Note: the PDK is modified. The flow below ran on ASAP7 with modified .lib files, in which the cells' delays, pin capacitances and power were randomly rescaled. The results are therefore not those of the original ASAP7. The other PDK files (.lef, .gds, wire RC) are unchanged.

[src/rtl/melody_player.sv]
// Score-programmable square-wave melody player: steps through a small score RAM at a
// fixed beat rate and sounds each entry as a square-wave tone or a rest.
module melody_player #(
    parameter int CLK_HZ  = 100_000_000,
    parameter int TICK_HZ = 4,
    parameter int DEPTH   = 64,
    parameter int ADDR_W  = (DEPTH > 1) ? $clog2(DEPTH) : 1,
    parameter int HP_W    = 20
) (
    input  logic              sys_CLK,
    input  logic              sys_RST,
    input  logic              wr_en,
    input  logic [ADDR_W-1:0] wr_addr,
    input  logic [7:0]        wr_data,
    input  logic              play,
    input  logic              loop_mode,
    output logic              audio,
    output logic              busy,
    output logic [ADDR_W-1:0] note_idx,
    output logic              done
);
    localparam int TICK_DIV = (CLK_HZ / TICK_HZ > 1) ? CLK_HZ / TICK_HZ : 1;
    localparam int TICK_W   = (TICK_DIV > 1) ? $clog2(TICK_DIV) : 1;
    localparam logic [TICK_W-1:0] TICK_LAST = TICK_W'(TICK_DIV - 1);
    localparam logic [ADDR_W-1:0] LAST_ADDR = ADDR_W'(DEPTH - 1);
    localparam logic [4:0]        PITCH_END = 5'd31;

    typedef enum logic [2:0] {S_IDLE, S_LOAD, S_FETCH, S_PLAY, S_DONE} state_e;

    function automatic logic [HP_W-1:0] hp_of_code(input int code);
        int base_hz;
        int hp;
        case ((code - 1) % 7)
            0:       base_hz = 262;
            1:       base_hz = 294;
            2:       base_hz = 330;
            3:       base_hz = 349;
            4:       base_hz = 392;
            5:       base_hz = 440;
            default: base_hz = 494;
        endcase
        if (code >= 1 && code <= 21) hp = CLK_HZ / (2 * base_hz * (1 << ((code - 1) / 7)));
        else                         hp = 1;
        if (hp < 1) hp = 1;
        return HP_W'(hp);
    endfunction

    // Half periods are elaboration-time constants, one per pitch code.
    logic [HP_W-1:0] hp_rom [32];
    for (genvar g = 0; g < 32; g++) begin : g_hp_rom
        assign hp_rom[g] = hp_of_code(g);
    end

    state_e            state_q, state_d;
    logic [ADDR_W-1:0] addr_q, addr_d;
    logic [ADDR_W-1:0] idx_q, idx_d;
    logic [4:0]        pitch_q, pitch_d;
    logic [2:0]        dur_q, dur_d;
    logic [HP_W-1:0]   tone_q, tone_d;
    logic              phase_q, phase_d;
    logic [TICK_W-1:0] tick_q, tick_d;
    logic [7:0]        mem_q [DEPTH];
    logic [7:0]        rd_q;
    logic [HP_W-1:0]   hp_cur;
    logic              tick;
    logic              is_tone;

    // NOTE: the score RAM and its read register have no reset so they map onto block RAM;
    // the score survives sys_RST and a same-address read/write returns the old word.
    always_ff @(posedge sys_CLK) begin
        if (wr_en) mem_q[wr_addr] <= wr_data;
        if (state_q == S_LOAD) rd_q <= mem_q[addr_q];
    end

    assign hp_cur  = hp_rom[pitch_q];
    assign tick    = (tick_q == TICK_LAST);
    assign is_tone = (pitch_q >= 5'd1) && (pitch_q <= 5'd21);

    always_comb begin
        // NOTE: every _d takes its hold value first, so no path through the case infers a latch.
        state_d = state_q;
        addr_d  = addr_q;
        idx_d   = idx_q;
        pitch_d = pitch_q;
        dur_d   = dur_q;
        tone_d  = tone_q;
        phase_d = phase_q;

        case (state_q)
            S_IDLE: begin
                if (play) begin
                    addr_d  = '0;
                    state_d = S_LOAD;
                end
            end
            S_LOAD: state_d = S_FETCH;
            S_FETCH: begin
                if (rd_q[7:3] == PITCH_END) begin
                    if (loop_mode) begin
                        addr_d  = '0;
                        state_d = S_LOAD;
                    end else begin
                        state_d = S_DONE;
                    end
                end else begin
                    pitch_d = rd_q[7:3];
                    dur_d   = rd_q[2:0];
                    tone_d  = '0;
                    phase_d = 1'b0;
                    idx_d   = addr_q;
                    state_d = S_PLAY;
                end
            end
            S_PLAY: begin
                if (tone_q == hp_cur - HP_W'(1)) begin
                    tone_d  = '0;
                    phase_d = ~phase_q;
                end else begin
                    tone_d = tone_q + HP_W'(1);
                end
                if (tick) begin
                    if (dur_q != 3'd0) begin
                        dur_d = dur_q - 3'd1;
                    end else if (addr_q != LAST_ADDR) begin
                        addr_d  = addr_q + ADDR_W'(1);
                        state_d = S_LOAD;
                    end else if (loop_mode) begin
                        addr_d  = '0;
                        state_d = S_LOAD;
                    end else begin
                        state_d = S_DONE;
                    end
                end
            end
            S_DONE:  state_d = S_IDLE;
            default: state_d = S_IDLE;
        endcase

        // Dropping play aborts from anywhere, ahead of every other transition.
        if (state_q != S_IDLE && !play) state_d = S_IDLE;

        // Beat timing restarts on each LOAD entry, so note length counts from LOAD.
        if (state_d == S_LOAD || state_d == S_IDLE) tick_d = '0;
        else if (tick)                              tick_d = '0;
        else                                        tick_d = tick_q + TICK_W'(1);
    end

    // NOTE: sequential state uses non-blocking assignments so every flop samples pre-edge values.
    always_ff @(posedge sys_CLK) begin
        if (sys_RST) begin
            state_q <= S_IDLE;
            addr_q  <= '0;
            idx_q   <= '0;
            pitch_q <= '0;
            dur_q   <= '0;
            tone_q  <= '0;
            phase_q <= 1'b0;
            tick_q  <= '0;
        end else begin
            state_q <= state_d;
            addr_q  <= addr_d;
            idx_q   <= idx_d;
            pitch_q <= pitch_d;
            dur_q   <= dur_d;
            tone_q  <= tone_d;
            phase_q <= phase_d;
            tick_q  <= tick_d;
        end
    end

    assign audio    = (state_q == S_PLAY) && is_tone && phase_q;
    assign busy     = (state_q != S_IDLE);
    assign done     = (state_q == S_DONE);
    assign note_idx = idx_q;

endmodule
[config.mk]
export PLATFORM = asap7
export DESIGN_NAME = melody_player
export DESIGN_NICKNAME = d
export VERILOG_FILES = /design/src/rtl/melody_player.sv
export SDC_FILE = /design/constraint.sdc
export NUM_CORES = 1
export LEC_CHECK = 0
export BUFFER_PORTS_ARGS = -buffer_cell BUFx2_ASAP7_75t_R
export CORE_MARGIN = 2
export CORE_UTILIZATION = 25
export CORNER = TC
export CTS_CLUSTER_DIAMETER = 10
export DETAILED_ROUTE_END_ITERATION = 7
export PLACE_DENSITY = 0.47
export SLEW_MARGIN = 20
export SYNTH_ARGS = -nofsm -noshare
export SYNTH_HDL_FRONTEND = slang
export SYNTH_SLANG_ARGS = --single-unit
export TC_NLDM_LIB_FILES = /design/modified/asap7sc7p5t_AO_RVT_TT_nldm_211120.lib /design/modified/asap7sc7p5t_INVBUF_RVT_TT_nldm_220122.lib /design/modified/asap7sc7p5t_OA_RVT_TT_nldm_211120.lib /design/modified/asap7sc7p5t_SIMPLE_RVT_TT_nldm_211120.lib /design/modified/asap7sc7p5t_SEQ_RVT_TT_nldm_220123.lib
[constraint.sdc]
# times in ps, capacitances in fF
create_clock -name sys_CLK -period 590 [get_ports sys_CLK]
set_input_delay 59 -clock sys_CLK [delete_from_list [all_inputs] [get_ports sys_CLK]]
set_output_delay 59 -clock sys_CLK [all_outputs]
set_load 10 [all_outputs]
[asap7_excerpts/config.mk]
# From asap7/config.mk (excerpt)
# A value set with ?= is a default, which the design's own settings replace.
export DONT_USE_CELLS          = *x1p*_ASAP7* *xp*_ASAP7*
export DONT_USE_CELLS          += SDF* ICG*
export IO_PLACER_H             ?= M4
export IO_PLACER_V             ?= M5
export MIN_ROUTING_LAYER       ?= M2
export MIN_CLK_ROUTING_LAYER   ?= M4
export MAX_ROUTING_LAYER       ?= M7
[asap7_excerpts/tech.lef]
# From asap7/lef/asap7_tech_1x_201209.lef (excerpt)
LAYER M2
  TYPE ROUTING ;
  DIRECTION HORIZONTAL ;
  WIDTH 0.018 ;
  PITCH 0.045 0.036 ;
END M2
LAYER M3
  TYPE ROUTING ;
  DIRECTION VERTICAL ;
  PITCH 0.036 ;
  WIDTH 0.018 ;
END M3
LAYER M4
  TYPE ROUTING ;
  DIRECTION HORIZONTAL ;
  PITCH 0.048 ;
  WIDTH 0.024 ;
END M4
LAYER M5
  TYPE ROUTING ;
  DIRECTION VERTICAL ;
  PITCH 0.048 ;
  WIDTH 0.024 ;
END M5
LAYER M6
  TYPE ROUTING ;
  DIRECTION HORIZONTAL ;
  PITCH 0.064 ;
  WIDTH 0.032 ;
END M6
LAYER M7
  TYPE ROUTING ;
  DIRECTION VERTICAL ;
  PITCH 0.064 ;
  WIDTH 0.032 ;
  TYPE ROUTING ;
  DIRECTION VERTICAL ;
END M7
# From asap7/lef/asap7sc7p5t_28_R_1x_220121a.lef (excerpt)
SITE asap7sc7p5t
  CLASS CORE ;
  SIZE 0.054 BY 0.270 ;
END asap7sc7p5t
[asap7_excerpts/setRC.tcl]
# From asap7/setRC.tcl (excerpt)
# kohm/um and fF/um, for estimates until the routed wires are extracted.
set_layer_rc -layer M2 -resistance 4.62311E-02 -capacitance 1.84542E-01
set_layer_rc -layer M3 -resistance 3.63251E-02 -capacitance 1.53955E-01
set_layer_rc -layer M4 -resistance 2.03083E-02 -capacitance 1.89434E-01
set_layer_rc -layer M5 -resistance 1.93005E-02 -capacitance 1.71593E-01
set_layer_rc -layer M6 -resistance 1.18619E-02 -capacitance 1.76146E-01
set_layer_rc -layer M7 -resistance 1.25311E-02 -capacitance 1.47030E-01
set_wire_rc -signal -resistance 3.23151E-02 -capacitance 1.73323E-01
set_wire_rc -clock -resistance 5.13971E-02 -capacitance 1.44549E-01
[asap7_excerpts/modified/cells.lib]
/* Modified .lib (not the original ASAP7 values) */
/* Excerpt of the modified library that the flow read. Cells: for some kinds of gate, the type with
   the most instances after synthesis. Some cells of the worst setup path after synthesis are
   included. Some of that path's arcs have their delay table, with only the index points near the
   path's slews and loads. Of an arc's conditions, only those that set its delay on the path are
   kept. The other tables are samples, cut to their first index points. All files have the units and
   conditions of the first. Everything else is left out. */
/* /design/modified/asap7sc7p5t_AO_RVT_TT_nldm_211120.lib (modified) */
library (asap7sc7p5t_AO_RVT_TT_nldm_211120) {
  delay_model : table_lookup;
  capacitive_load_unit (1,ff);
  leakage_power_unit : "1pW";
  time_unit : "1ps";
  voltage_unit : "1V";
  nom_voltage : 0.7;
  lu_table_template (delay_template_7x7_x1) {
    variable_1 : input_net_transition;
    variable_2 : total_output_net_capacitance;
  }
  power_lut_template (power_template_7x7_x1) {
    variable_1 : input_transition_time;
    variable_2 : total_output_net_capacitance;
  }
  cell (AO21x1_ASAP7_75t_R) {
    area : 0.08748;
    leakage_power () {
      value : 271.786;
    }
    pin (Y) {
      direction : output;
      function : "(A1 * A2) + (B)";
      timing () {
        related_pin : "A1";
        timing_sense : positive_unate;
        timing_type : combinational;
        cell_rise (delay_template_7x7_x1) {
          index_1 ("5, 10, 20");
          index_2 ("0.72, 1.44, 2.88");
          values ( \
            "10.9385, 13.0855, 16.9867", \
            "11.6654, 13.8113, 17.7089", \
            "13.0005, 15.1486, 19.0542" \
          );
        }
      }
      internal_power () {
        related_pin : "B";
        when : "(!A1 * !A2)";
        rise_power (power_template_7x7_x1) {
          index_1 ("5, 10");
          index_2 ("0.72, 1.44, 2.88");
          values ( \
            "0.183951, 0.191329, 0.19737", \
            "0.17638, 0.183341, 0.189604" \
          );
        }
      }
    }
    pin (A1) {
      direction : input;
      capacitance : 0.617188;
    }
    pin (A2) {
      direction : input;
      capacitance : 0.632722;
    }
    pin (B) {
      direction : input;
      capacitance : 0.633518;
    }
  }
}
/* /design/modified/asap7sc7p5t_INVBUF_RVT_TT_nldm_220122.lib (modified) */
library (asap7sc7p5t_INVBUF_RVT_TT_nldm_211120) {
  lu_table_template (delay_template_7x7_x1) {
    variable_1 : input_net_transition;
    variable_2 : total_output_net_capacitance;
  }
  cell (BUFx2_ASAP7_75t_R) {
    area : 0.0729;
    leakage_power () {
      value : 215.553;
    }
    pin (Y) {
      direction : output;
      function : "A";
    }
    pin (A) {
      direction : input;
      capacitance : 0.731962;
    }
  }
  cell (BUFx3_ASAP7_75t_R) {
    area : 0.08748;
    pin (Y) {
      direction : output;
      function : "A";
      timing () {
        related_pin : "A";
        timing_sense : positive_unate;
        timing_type : combinational;
        cell_rise (delay_template_7x7_x1) {
          index_1 ("5, 10, 20");
          index_2 ("1.44, 2.88");
          values ( \
            "10.4284, 12.0652", \
            "11.6334, 13.2621", \
            "13.8715, 15.484" \
          );
        }
      }
    }
    pin (A) {
      direction : input;
      capacitance : 0.862538;
    }
  }
  cell (INVx1_ASAP7_75t_R) {
    area : 0.04374;
    leakage_power () {
      value : 102.829;
    }
    pin (Y) {
      direction : output;
      function : "!A";
      timing () {
        related_pin : "A";
        timing_sense : negative_unate;
        timing_type : combinational;
        cell_rise (delay_template_7x7_x1) {
          index_1 ("5, 10, 20");
          index_2 ("0.72, 1.44");
          values ( \
            "3.93708, 5.60951", \
            "4.95864, 6.62106", \
            "6.60812, 8.7031" \
          );
        }
      }
    }
    pin (A) {
      direction : input;
      capacitance : 0.706718;
    }
  }
}
/* /design/modified/asap7sc7p5t_OA_RVT_TT_nldm_211120.lib (modified) */
library (asap7sc7p5t_OA_RVT_TT_nldm_211120) {
  lu_table_template (delay_template_7x7_x1) {
    variable_1 : input_net_transition;
    variable_2 : total_output_net_capacitance;
  }
  power_lut_template (power_template_7x7_x1) {
    variable_1 : input_transition_time;
    variable_2 : total_output_net_capacitance;
  }
  cell (OA211x2_ASAP7_75t_R) {
    area : 0.11664;
    pin (Y) {
      direction : output;
      function : "(A1 * B * C) + (A2 * B * C)";
      timing () {
        related_pin : "B";
        timing_sense : positive_unate;
        timing_type : combinational;
        when : "(A1 * !A2 * C)";
        cell_rise (delay_template_7x7_x1) {
          index_1 ("5, 10");
          index_2 ("1.44, 2.88");
          values ( \
            "13.4409, 15.514", \
            "14.0798, 16.1508" \
          );
        }
      }
    }
    pin (A1) {
      direction : input;
      capacitance : 0.463687;
    }
    pin (A2) {
      direction : input;
      capacitance : 0.491063;
    }
    pin (B) {
      direction : input;
      capacitance : 0.374121;
    }
    pin (C) {
      direction : input;
      capacitance : 0.384231;
    }
  }
  cell (OA21x2_ASAP7_75t_R) {
    area : 0.10206;
    leakage_power () {
      value : 368.092;
    }
    pin (Y) {
      direction : output;
      function : "(A1 * B) + (A2 * B)";
      internal_power () {
        related_pin : "B";
        when : "(!A1 * A2)";
        rise_power (power_template_7x7_x1) {
          index_1 ("5, 10, 20");
          index_2 ("1.44, 2.88");
          values ( \
            "0.303789, 0.318469", \
            "0.297312, 0.31155", \
            "0.289993, 0.296585" \
          );
        }
      }
    }
    pin (A1) {
      direction : input;
      capacitance : 0.52695;
    }
    pin (A2) {
      direction : input;
      capacitance : 0.555646;
    }
    pin (B) {
      direction : input;
      capacitance : 0.544021;
    }
  }
}
/* /design/modified/asap7sc7p5t_SIMPLE_RVT_TT_nldm_211120.lib (modified) */
library (asap7sc7p5t_SIMPLE_RVT_TT_nldm_211120) {
  lu_table_template (delay_template_7x7_x1) {
    variable_1 : input_net_transition;
    variable_2 : total_output_net_capacitance;
  }
  cell (AND2x2_ASAP7_75t_R) {
    area : 0.08748;
    leakage_power () {
      value : 302.568;
    }
    pin (Y) {
      direction : output;
      function : "(A * B)";
      timing () {
        related_pin : "A";
        timing_sense : positive_unate;
        timing_type : combinational;
        cell_rise (delay_template_7x7_x1) {
          index_1 ("5, 10");
          index_2 ("1.44, 2.88, 5.76");
          values ( \
            "9.61458, 11.3875, 14.4678", \
            "10.2139, 11.9815, 15.0736" \
          );
        }
      }
    }
    pin (A) {
      direction : input;
      capacitance : 0.468826;
    }
    pin (B) {
      direction : input;
      capacitance : 0.510532;
    }
  }
  cell (MAJx2_ASAP7_75t_R) {
    area : 0.13122;
    leakage_power () {
      value : 424.745;
    }
    pin (Y) {
      direction : output;
      function : "(A * B) + (A * C) + (B * C)";
      timing () {
        related_pin : "A";
        timing_sense : positive_unate;
        timing_type : combinational;
        cell_rise (delay_template_7x7_x1) {
          index_1 ("5, 10, 20");
          index_2 ("1.44, 2.88");
          values ( \
            "13.0839, 15.4056", \
            "13.9745, 16.2916", \
            "15.9275, 18.2356" \
          );
        }
      }
    }
    pin (A) {
      direction : input;
      capacitance : 0.806784;
    }
    pin (B) {
      direction : input;
      capacitance : 1.52241;
    }
    pin (C) {
      direction : input;
      capacitance : 1.29466;
    }
  }
  cell (NAND2x1_ASAP7_75t_R) {
    area : 0.08748;
    leakage_power () {
      value : 146.889;
    }
    pin (Y) {
      direction : output;
      function : "(!A) + (!B)";
      timing () {
        related_pin : "B";
        timing_sense : negative_unate;
        timing_type : combinational;
        cell_rise (delay_template_7x7_x1) {
          index_1 ("5, 10, 20");
          index_2 ("0.72, 1.44, 2.88");
          values ( \
            "6.31425, 8.61195, 13.0081", \
            "7.6215, 9.87645, 14.2817", \
            "9.9813, 12.5849, 16.9886" \
          );
        }
      }
    }
    pin (A) {
      direction : input;
      capacitance : 1.02979;
    }
    pin (B) {
      direction : input;
      capacitance : 1.02994;
    }
  }
  cell (NOR2x1_ASAP7_75t_R) {
    area : 0.08748;
    leakage_power () {
      value : 205.978;
    }
    pin (Y) {
      direction : output;
      function : "(!A * !B)";
      timing () {
        related_pin : "A";
        timing_sense : negative_unate;
        timing_type : combinational;
        cell_rise (delay_template_7x7_x1) {
          index_1 ("5, 10, 20");
          index_2 ("0.72, 1.44");
          values ( \
            "5.60268, 7.29635", \
            "6.51035, 8.2174", \
            "7.95149, 9.85099" \
          );
        }
      }
    }
    pin (A) {
      direction : input;
      capacitance : 1.1816;
    }
    pin (B) {
      direction : input;
      capacitance : 1.20027;
    }
  }
  cell (OR2x2_ASAP7_75t_R) {
    area : 0.08748;
    leakage_power () {
      value : 228.283;
    }
    pin (Y) {
      direction : output;
      function : "(A) + (B)";
    }
    pin (A) {
      direction : input;
      capacitance : 0.57259;
    }
    pin (B) {
      direction : input;
      capacitance : 0.588463;
    }
  }
  cell (OR3x1_ASAP7_75t_R) {
    area : 0.08748;
    pin (Y) {
      direction : output;
      function : "(A) + (B) + (C)";
      timing () {
        related_pin : "C";
        timing_sense : positive_unate;
        timing_type : combinational;
        cell_fall (delay_template_7x7_x1) {
          index_1 ("5, 10, 20");
          index_2 ("1.44, 2.88, 5.76");
          values ( \
            "16.3986, 19.4882, 24.8404", \
            "16.9888, 20.0829, 25.4194", \
            "18.0722, 21.1535, 26.5075" \
          );
        }
      }
    }
    pin (A) {
      direction : input;
      capacitance : 0.668405;
    }
    pin (B) {
      direction : input;
      capacitance : 0.62496;
    }
    pin (C) {
      direction : input;
      capacitance : 0.625283;
    }
  }
  cell (XOR2x2_ASAP7_75t_R) {
    area : 0.16038;
    leakage_power () {
      value : 413.98;
    }
    pin (Y) {
      direction : output;
      function : "(A * !B) + (!A * B)";
      timing () {
        related_pin : "A";
        timing_sense : positive_unate;
        timing_type : combinational;
        when : "!B";
        cell_rise (delay_template_7x7_x1) {
          index_1 ("5, 10, 20");
          index_2 ("1.44, 2.88, 5.76");
          values ( \
            "20.1577, 23.5763, 29.4353", \
            "21.2133, 24.6296, 30.4885", \
            "23.1706, 26.571, 32.4094" \
          );
        }
      }
    }
    pin (A) {
      direction : input;
      capacitance : 1.25234;
    }
    pin (B) {
      direction : input;
      capacitance : 1.32196;
    }
  }
}
/* /design/modified/asap7sc7p5t_SEQ_RVT_TT_nldm_220123.lib (modified) */
library (asap7sc7p5t_SEQ_RVT_TT_nldm_220123) {
  lu_table_template (delay_template_7x7) {
    variable_1 : input_net_transition;
    variable_2 : total_output_net_capacitance;
  }
  power_lut_template (passive_power_template_7x1) {
    variable_1 : input_transition_time;
  }
  cell (DFFHQNx1_ASAP7_75t_R) {
    area : 0.2916;
    leakage_power () {
      value : 351.498;
    }
    pin (QN) {
      direction : output;
      function : "IQN";
      timing () {
        related_pin : "CLK";
        timing_sense : non_unate;
        timing_type : rising_edge;
        cell_fall (delay_template_7x7) {
          index_1 ("5, 10");
          index_2 ("2.88, 5.76, 11.52");
          values ( \
            "47.1559, 57.097, 73.6022", \
            "48.5465, 58.4878, 74.989" \
          );
        }
      }
    }
    pin (CLK) {
      direction : input;
      capacitance : 0.678872;
      internal_power () {
        when : "(!D * !QN)";
        fall_power (passive_power_template_7x1) {
          index_1 ("5, 10");
          values ( \
            "1.04438, 1.03814" \
          );
        }
      }
    }
    pin (D) {
      direction : input;
      capacitance : 0.799115;
    }
    ff (IQN,IQNN) {
      clocked_on : "CLK";
      next_state : "!D";
    }
  }
}
The following results are with the modified .lib, not the original.
Word level (Yosys, flattened, before mapping) --
Memory sizes are Yosys's and may differ from the RTL's. A register that Yosys moved wholly into a read port is not among the register bits. Index checks and enable logic that the tools add are counted. W data, S select, Z words.
Operators by class: reductions and logical operators 18, muxes and demuxes 29, $add $sub $neg 5, magnitude comparators 3, equality and inequality tests 16, bitwise operators 3
Operators by type and width (count):
- $mux W20 | 4
- $pmux W20 S2 | 1
- $mux W6 | 6
- $mux W3 | 10
- $add A25 B1 Y25 const B | 1
- $eq A25 B25 Y1 const B | 1
- $add A20 B1 Y20 const B | 1
- $eq A20 B20 Y1 | 1
- $sub A20 B1 Y20 const B | 1
- $pmux W6 S3 | 1
- $ne A2 B2 Y1 const B | 7
- $pmux W3 S4 | 1
- $reduce_bool A3 Y1 | 3
- $add A6 B1 Y6 const B | 1
- $eq A3 B1 Y1 const B | 2
- $eq A3 B2 Y1 const B | 2
- $ge A6 B6 Y1 const B | 1
- $logic_not A3 Y1 | 2
- $ne A6 B6 Y1 const B | 1
- $not A5 Y6 | 1
- $pmux W3 S2 | 1
- $eq A5 B5 Y1 const B | 1
- $ge A5 B1 Y1 const B | 1
- $le A5 B5 Y1 const B | 1
- 14 further kinds | 22
Storage, ports and cells: bits in read-only memories 640, register bits after elaboration 69, bits in writable memories 512, input bits 19, memories kept 2
Memories:
- (name not given) | depth 32, width 20, rd ports 1, clocked after memory_dff 0, write ports 0, line 75 | assign hp_cur = hp_rom[pitch_q];
- mem_q | depth 64, width 8, rd ports 1, clocked after memory_dff 1, write ports 1, line 62 | logic [7:0] mem_q [DEPTH];

Logic depth before layout (Yosys ltp) --
depth after elaboration 9, gate-level depth with buffers 11, mapped depth without buffers 8

Worst setup path before layout --
OpenSTA, ideal clock, no wires.
kind register -> register, from reg tick_q[0], to reg tick_q[22], stages on the path, launching flop included 10, required time 581.3 ps, buffers on the path 1, data arrival time 238.1 ps, clock period less this slack 246.8 ps, slack 343.2 ps, cell sequence DFFHQNx1 OR5x1 OR5x1 OR5x1 OR4x1 OR2x2 OR3x1 NAND2x1 OA211x2 BUFx3
On the way: cells in the longest elaborated chain, start to end 7
Ends and longest elaborated chain:
- from (decl) | line 61 | logic [TICK_W-1:0] tick_q, tick_d;
- from (signal assigned) | line 167 | tick_q <= tick_d;
- $eq A25 B25 Y1 | line 76 | assign tick = (tick_q == TICK_LAST);
- $mux W3 | line 121 | if (tick) begin
- $pmux W3 S4 | line 89 | case (state_q)
- $mux W3 | line 140 | if (state_q != S_IDLE && !play) state_d = S_IDLE;
- $eq A3 B1 Y1 or $logic_not A3 Y1 (tied branches) | line 143 | if (state_d == S_LOAD || state_d == S_IDLE) tick_d = '0;
- $logic_or A1 B1 Y1 | line 143
- $reduce_or A3 Y1 (no source line)
Parallel ways exist; a longest one is shown, timed or not. A chain may end at the register's enable or synchronous reset.

Cells and area after synthesis, for the excerpt's cell types --
Cells by type:
- DFFHQNx1 | count 589, total area 171.752 µm²
- AO21x1 | count 447, total area 39.104 µm²
- NAND2x1 | count 335, total area 29.306 µm²
- OA21x2 | count 294, total area 30.006 µm²
- NOR2x1 | count 281, total area 24.582 µm²
- BUFx2 | count 274, total area 19.975 µm²
- AND2x2 | count 142, total area 12.422 µm²
- OA211x2 | count 72, total area 8.398 µm²
- INVx1 | count 63, total area 2.756 µm²
- OR2x2 | count 57, total area 4.986 µm²
- OR3x1 | count 44, total area 3.849 µm²
- XOR2x2 | count 21, total area 3.368 µm²
- BUFx3 | count 2, total area 0.175 µm²
- MAJx2 | count 1, total area 0.131 µm²
- types not in the excerpt (23) | count 396, total area 53.275 µm²
- total | count 3018, total area 404.085 µm²

Worst setup path after synthesis, arc by arc --
OpenSTA, ideal clock, no wires.
Launch: kind register -> register, launch clock arrival 0.0 ps
Arc by arc:
- DFFHQNx1 | pins CLK to QN, edges rise to fall, slew at the input 0.0 ps, fanout 5, load capacitance 4.00 fF, arc delay 49.6 ps
- OR5x1 | pins A to Y, edges fall to fall, slew at the input 33.6 ps, fanout 5, load capacitance 3.96 fF, arc delay 30.9 ps
- OR5x1 | pins E to Y, edges fall to fall, slew at the input 20.0 ps, fanout 5, load capacitance 3.94 fF, arc delay 33.6 ps
- OR5x1 | pins E to Y, edges fall to fall, slew at the input 20.0 ps, fanout 5, load capacitance 3.41 fF, arc delay 32.4 ps
- OR4x1 | pins D to Y, edges fall to fall, slew at the input 18.2 ps, fanout 6, load capacitance 4.16 fF, arc delay 28.5 ps
- OR2x2 | pins B to Y, edges fall to fall, slew at the input 19.3 ps, fanout 4, load capacitance 3.37 fF, arc delay 16.4 ps
- OR3x1 | pins C to Y, edges fall to fall, slew at the input 9.2 ps, fanout 2, load capacitance 1.55 fF, arc delay 17.1 ps
- NAND2x1 | pins B to Y, edges fall to rise, slew at the input 9.3 ps, fanout 1, load capacitance 0.37 fF, arc delay 6.4 ps
- OA211x2 | pins B to Y, edges rise to rise, slew at the input 10.0 ps, fanout 1, load capacitance 0.86 fF, arc delay 13.2 ps
- BUFx3 | pins A to Y, edges rise to rise, slew at the input 5.9 ps, fanout 1, load capacitance 0.80 fF, arc delay 9.9 ps
End of the path: data arrival time 238.1 ps, required time 581.3 ps, slack 343.2 ps

The following results are with the modified .lib, not the original.
==> results.md <==
- Status: completed
- Core Box Area: 0.001603 mm^2
- P_leak: around 670 nW
- Layout area overhead: 2.244%
- Design Power: 4.984 mW
- Avg Cell Area, Syn: 0.1339 um^2
- Critical path data required time: roughly 650 ps
- Worst clock skew: 10.10 ps
- M4 WL: 672 um
- Post-Syn Nets: 3037
- Post CTS Setup Buffer Count: 0
- Async set-reset flop share out of synthesis: 0
- Wire per inst: 3.205 um
- CP max stage cell: DFFHQNx2
- Die X: roughly 44 um
- Slew at the pin closest to its max-slew limit: between 200 and 250 ps
- Switching share of power: 0.2207
- Distinct cells, synth: 37
- First-pass GRT wire length: 14.73 mm
- Min Tclk post-route: 379.8 ps
- Starting DRC count in detailed routing: between 600 and 700
- Ranking of synthesized cells by area: DFFHQNx1 (43%), AO21x1 (9.7%), OA21x2 (7.4%)
- RSZ-0062 raised after global routing: no
- CP endpoint kind: flop
- Cells after synthesis: 3018
- Max-cap check violation count: 0
- Final Util: 0.2577
- Mapped cell area: slightly above 400 um^2
- Post-Layout Cell Count: 3218
- Synthesized flop and latch total: roughly 600
- Top-area cell type share of the netlist area: 0.4250
- Max-slew violation count: 0
- DRT antenna net count: 0
- Largest net degree at the start of global routing: between 90 and 100
- GRT Overall Usage: 0.06083
- CTS resizes: 0
- Fraction of layout cells with a size suffix above 1: 0.2554
- Final Hold Viols: 0
- TritonCTS Buffers: 34
- Comb pwr share: 0.195
- Number of port buffers: 27
- Fmax: 2.633 GHz
- Hold crit path type: in2reg
- Internal power: 3.883 mW
- CTS tree: built
- Largest area contributor in the netlist: DFFHQNx1
- Layout Nets: 2841
- Most common cell in the netlist: DFFHQNx1
- Synth Flop Type: DFFHQNx1
- Setup ws final: roughly 210 ps
- Ys Warns: 1
- Initial core utilization: 0.2520
- Commonest cells in the netlist: DFFHQNx1 (589), AO21x1 (447), NAND2x1 (335)
- # IOs: 28
- Crit-path cells: NOR2x1, BUFx3, AO221x1, OA221x2, AO21x1, AO222x2, OA211x2, AOI21x1
- Slowest stage delay, CP: a little under 100 ps
- Clock Latency Late Sink: approximately 73 ps
- Slew HR: 0.2491
- DIE AREA: between 0.0015 and 0.002 mm^2
- Cts hold-fix bufs: 0
- Ant diodes: 0
- VDD IR-drop max: 0.002873 V
- Vias: 26.75k
- Critical path buffer and inverter count: 1
- Hold_ws: 11.54 ps
- Clock Path Buffers: 3
- Top Family by Delay on Critical Path: compound AO/OA/AOI/OAI gates
- Drt drc: 0
- Worst setup SP type: flop
- Sw power: ~1.1 mW
- Final setup viols: 0
- DP Cell Count: 3155
- Die extent in y: 44.20 um
- Power share of the clock group: 0.226
- Clk slew on worst S/H paths: ~16 ps
- CP arrival: 437 ps
- M2 Wirelength: around 5.0 mm
- Setup TNS: 0 ps
- Sequential area share after synthesis: 0.4250
- Total iterations of the first detailed-routing run: 4
- Seq pwr share: 0.579
- H-tree depth: 2
- Clock Tree Root: BUFx8
- Clk sinks: 589
- Max Fanout on Critical Path: 39
- PwrDens: 12060 mW/mm^2
- Crit Path Class: reg2reg
- Area after DPL: 398.2 um^2
- RD Place Congestion: about 0.55
- # rows: 148
- Final period util: 0.6437
- Vias per cell: 8.312
- Global route overflow: 0
- Placement Setup Slack: 224.7 ps
- M3 routed WL: 4.537 mm
- WL final: slightly above 10 mm
- Vias in the first global route: 22.59k
- Post-DP HPWL: 6.086 mm
- Final instance area: 413.2 um^2
## worst register-to-register path, stage delays in order, from the launching register on
cell      delay, ps
DFFHQNx2         98
NOR2x1           99
BUFx3            45
AO221x1          38
OA221x2          18
AO21x1           16
AO222x2          27
OA211x2          16
AOI21x1           8
## cells in the final DEF, fill, tap and decap left out, types with 27 or more instances in the layout
| master | n |
|---|---|
| DFFHQNx1 | 586 |
| AO21x1 | 447 |
| NAND2x1 | 335 |
| OA21x2 | 294 |
| NOR2x1 | 281 |
| AND2x2 | 142 |
| AO221x1 | 129 |
| AND3x1 | 73 |
| OA211x2 | 72 |
| INVx1 | 70 |
| OR2x2 | 57 |
| OR3x1 | 44 |
| BUFx16f | 30 |
| BUFx2 | 27 |
## layout make-up
class	instances	area, um^2
fillers	6870	1190
flip-flops and latches	589	171.8
well taps	371	10.82
multi-input cells	2090	209.4
repair buffers	44	3.835
clock buffers	35	10.50
clock inverters	26	4.010
inverters	63	2.770
## power by group through the flow
stage               Clock [mW]  Sequential (mW)  Combinational (mW)
finish                    1.13             2.89               0.970
global route              1.17             2.89                1.01
CTS                       1.14             2.89               0.971
detailed placement           0             2.95               0.967
global placement             0             2.95               0.965
floorplan                    0             2.92               0.926
## cell families (layout without fill, tap and decap cells)
kind of cell | Yosys count | in the layout | synth area share
fa+ha+maj | 1 | 1 | 0.0003247
flops | 589 | 589 | 0.4250
compound gates | 1064 | 1064 | 0.2851
simple gates | 989 | 989 | 0.2185
buf+inv | 339 | 168 | 0.05668
xor+xnor | 36 | 36 | 0.01432
## sequential cells by signal, indices dropped and copies added (netlist names)
signal	flops
tick_q	25
pitch_q	5
dur_q	3
phase_q	1
mem_q	512
rd_q	8
addr_q	6
tone_q	20
state_q	3
note_idx	6
## final timing paths
kind	startpoint	to	slack (ps)	depth (start not counted)
setup / recovery	addr_q[0]	rd_q[5]	210	8
hold / removal	sys_RST	tone_q[18]	12	2
setup reg to reg	addr_q[0]	rd_q[5]	210	8
hold reg to reg	rd_q[0]	rd_q[0]	45	1
## per-layer routing
metal  up-vias  GRT usage  share of wire
M7           -          0              0
M2       15570     0.1640           0.48
M3        1001     0.1110           0.44
M6           0          0              0
M5           0   0.007488          0.012
M4          80    0.01390          0.065
M1       10100          -              -
Power figures use the tool's default switching activity.
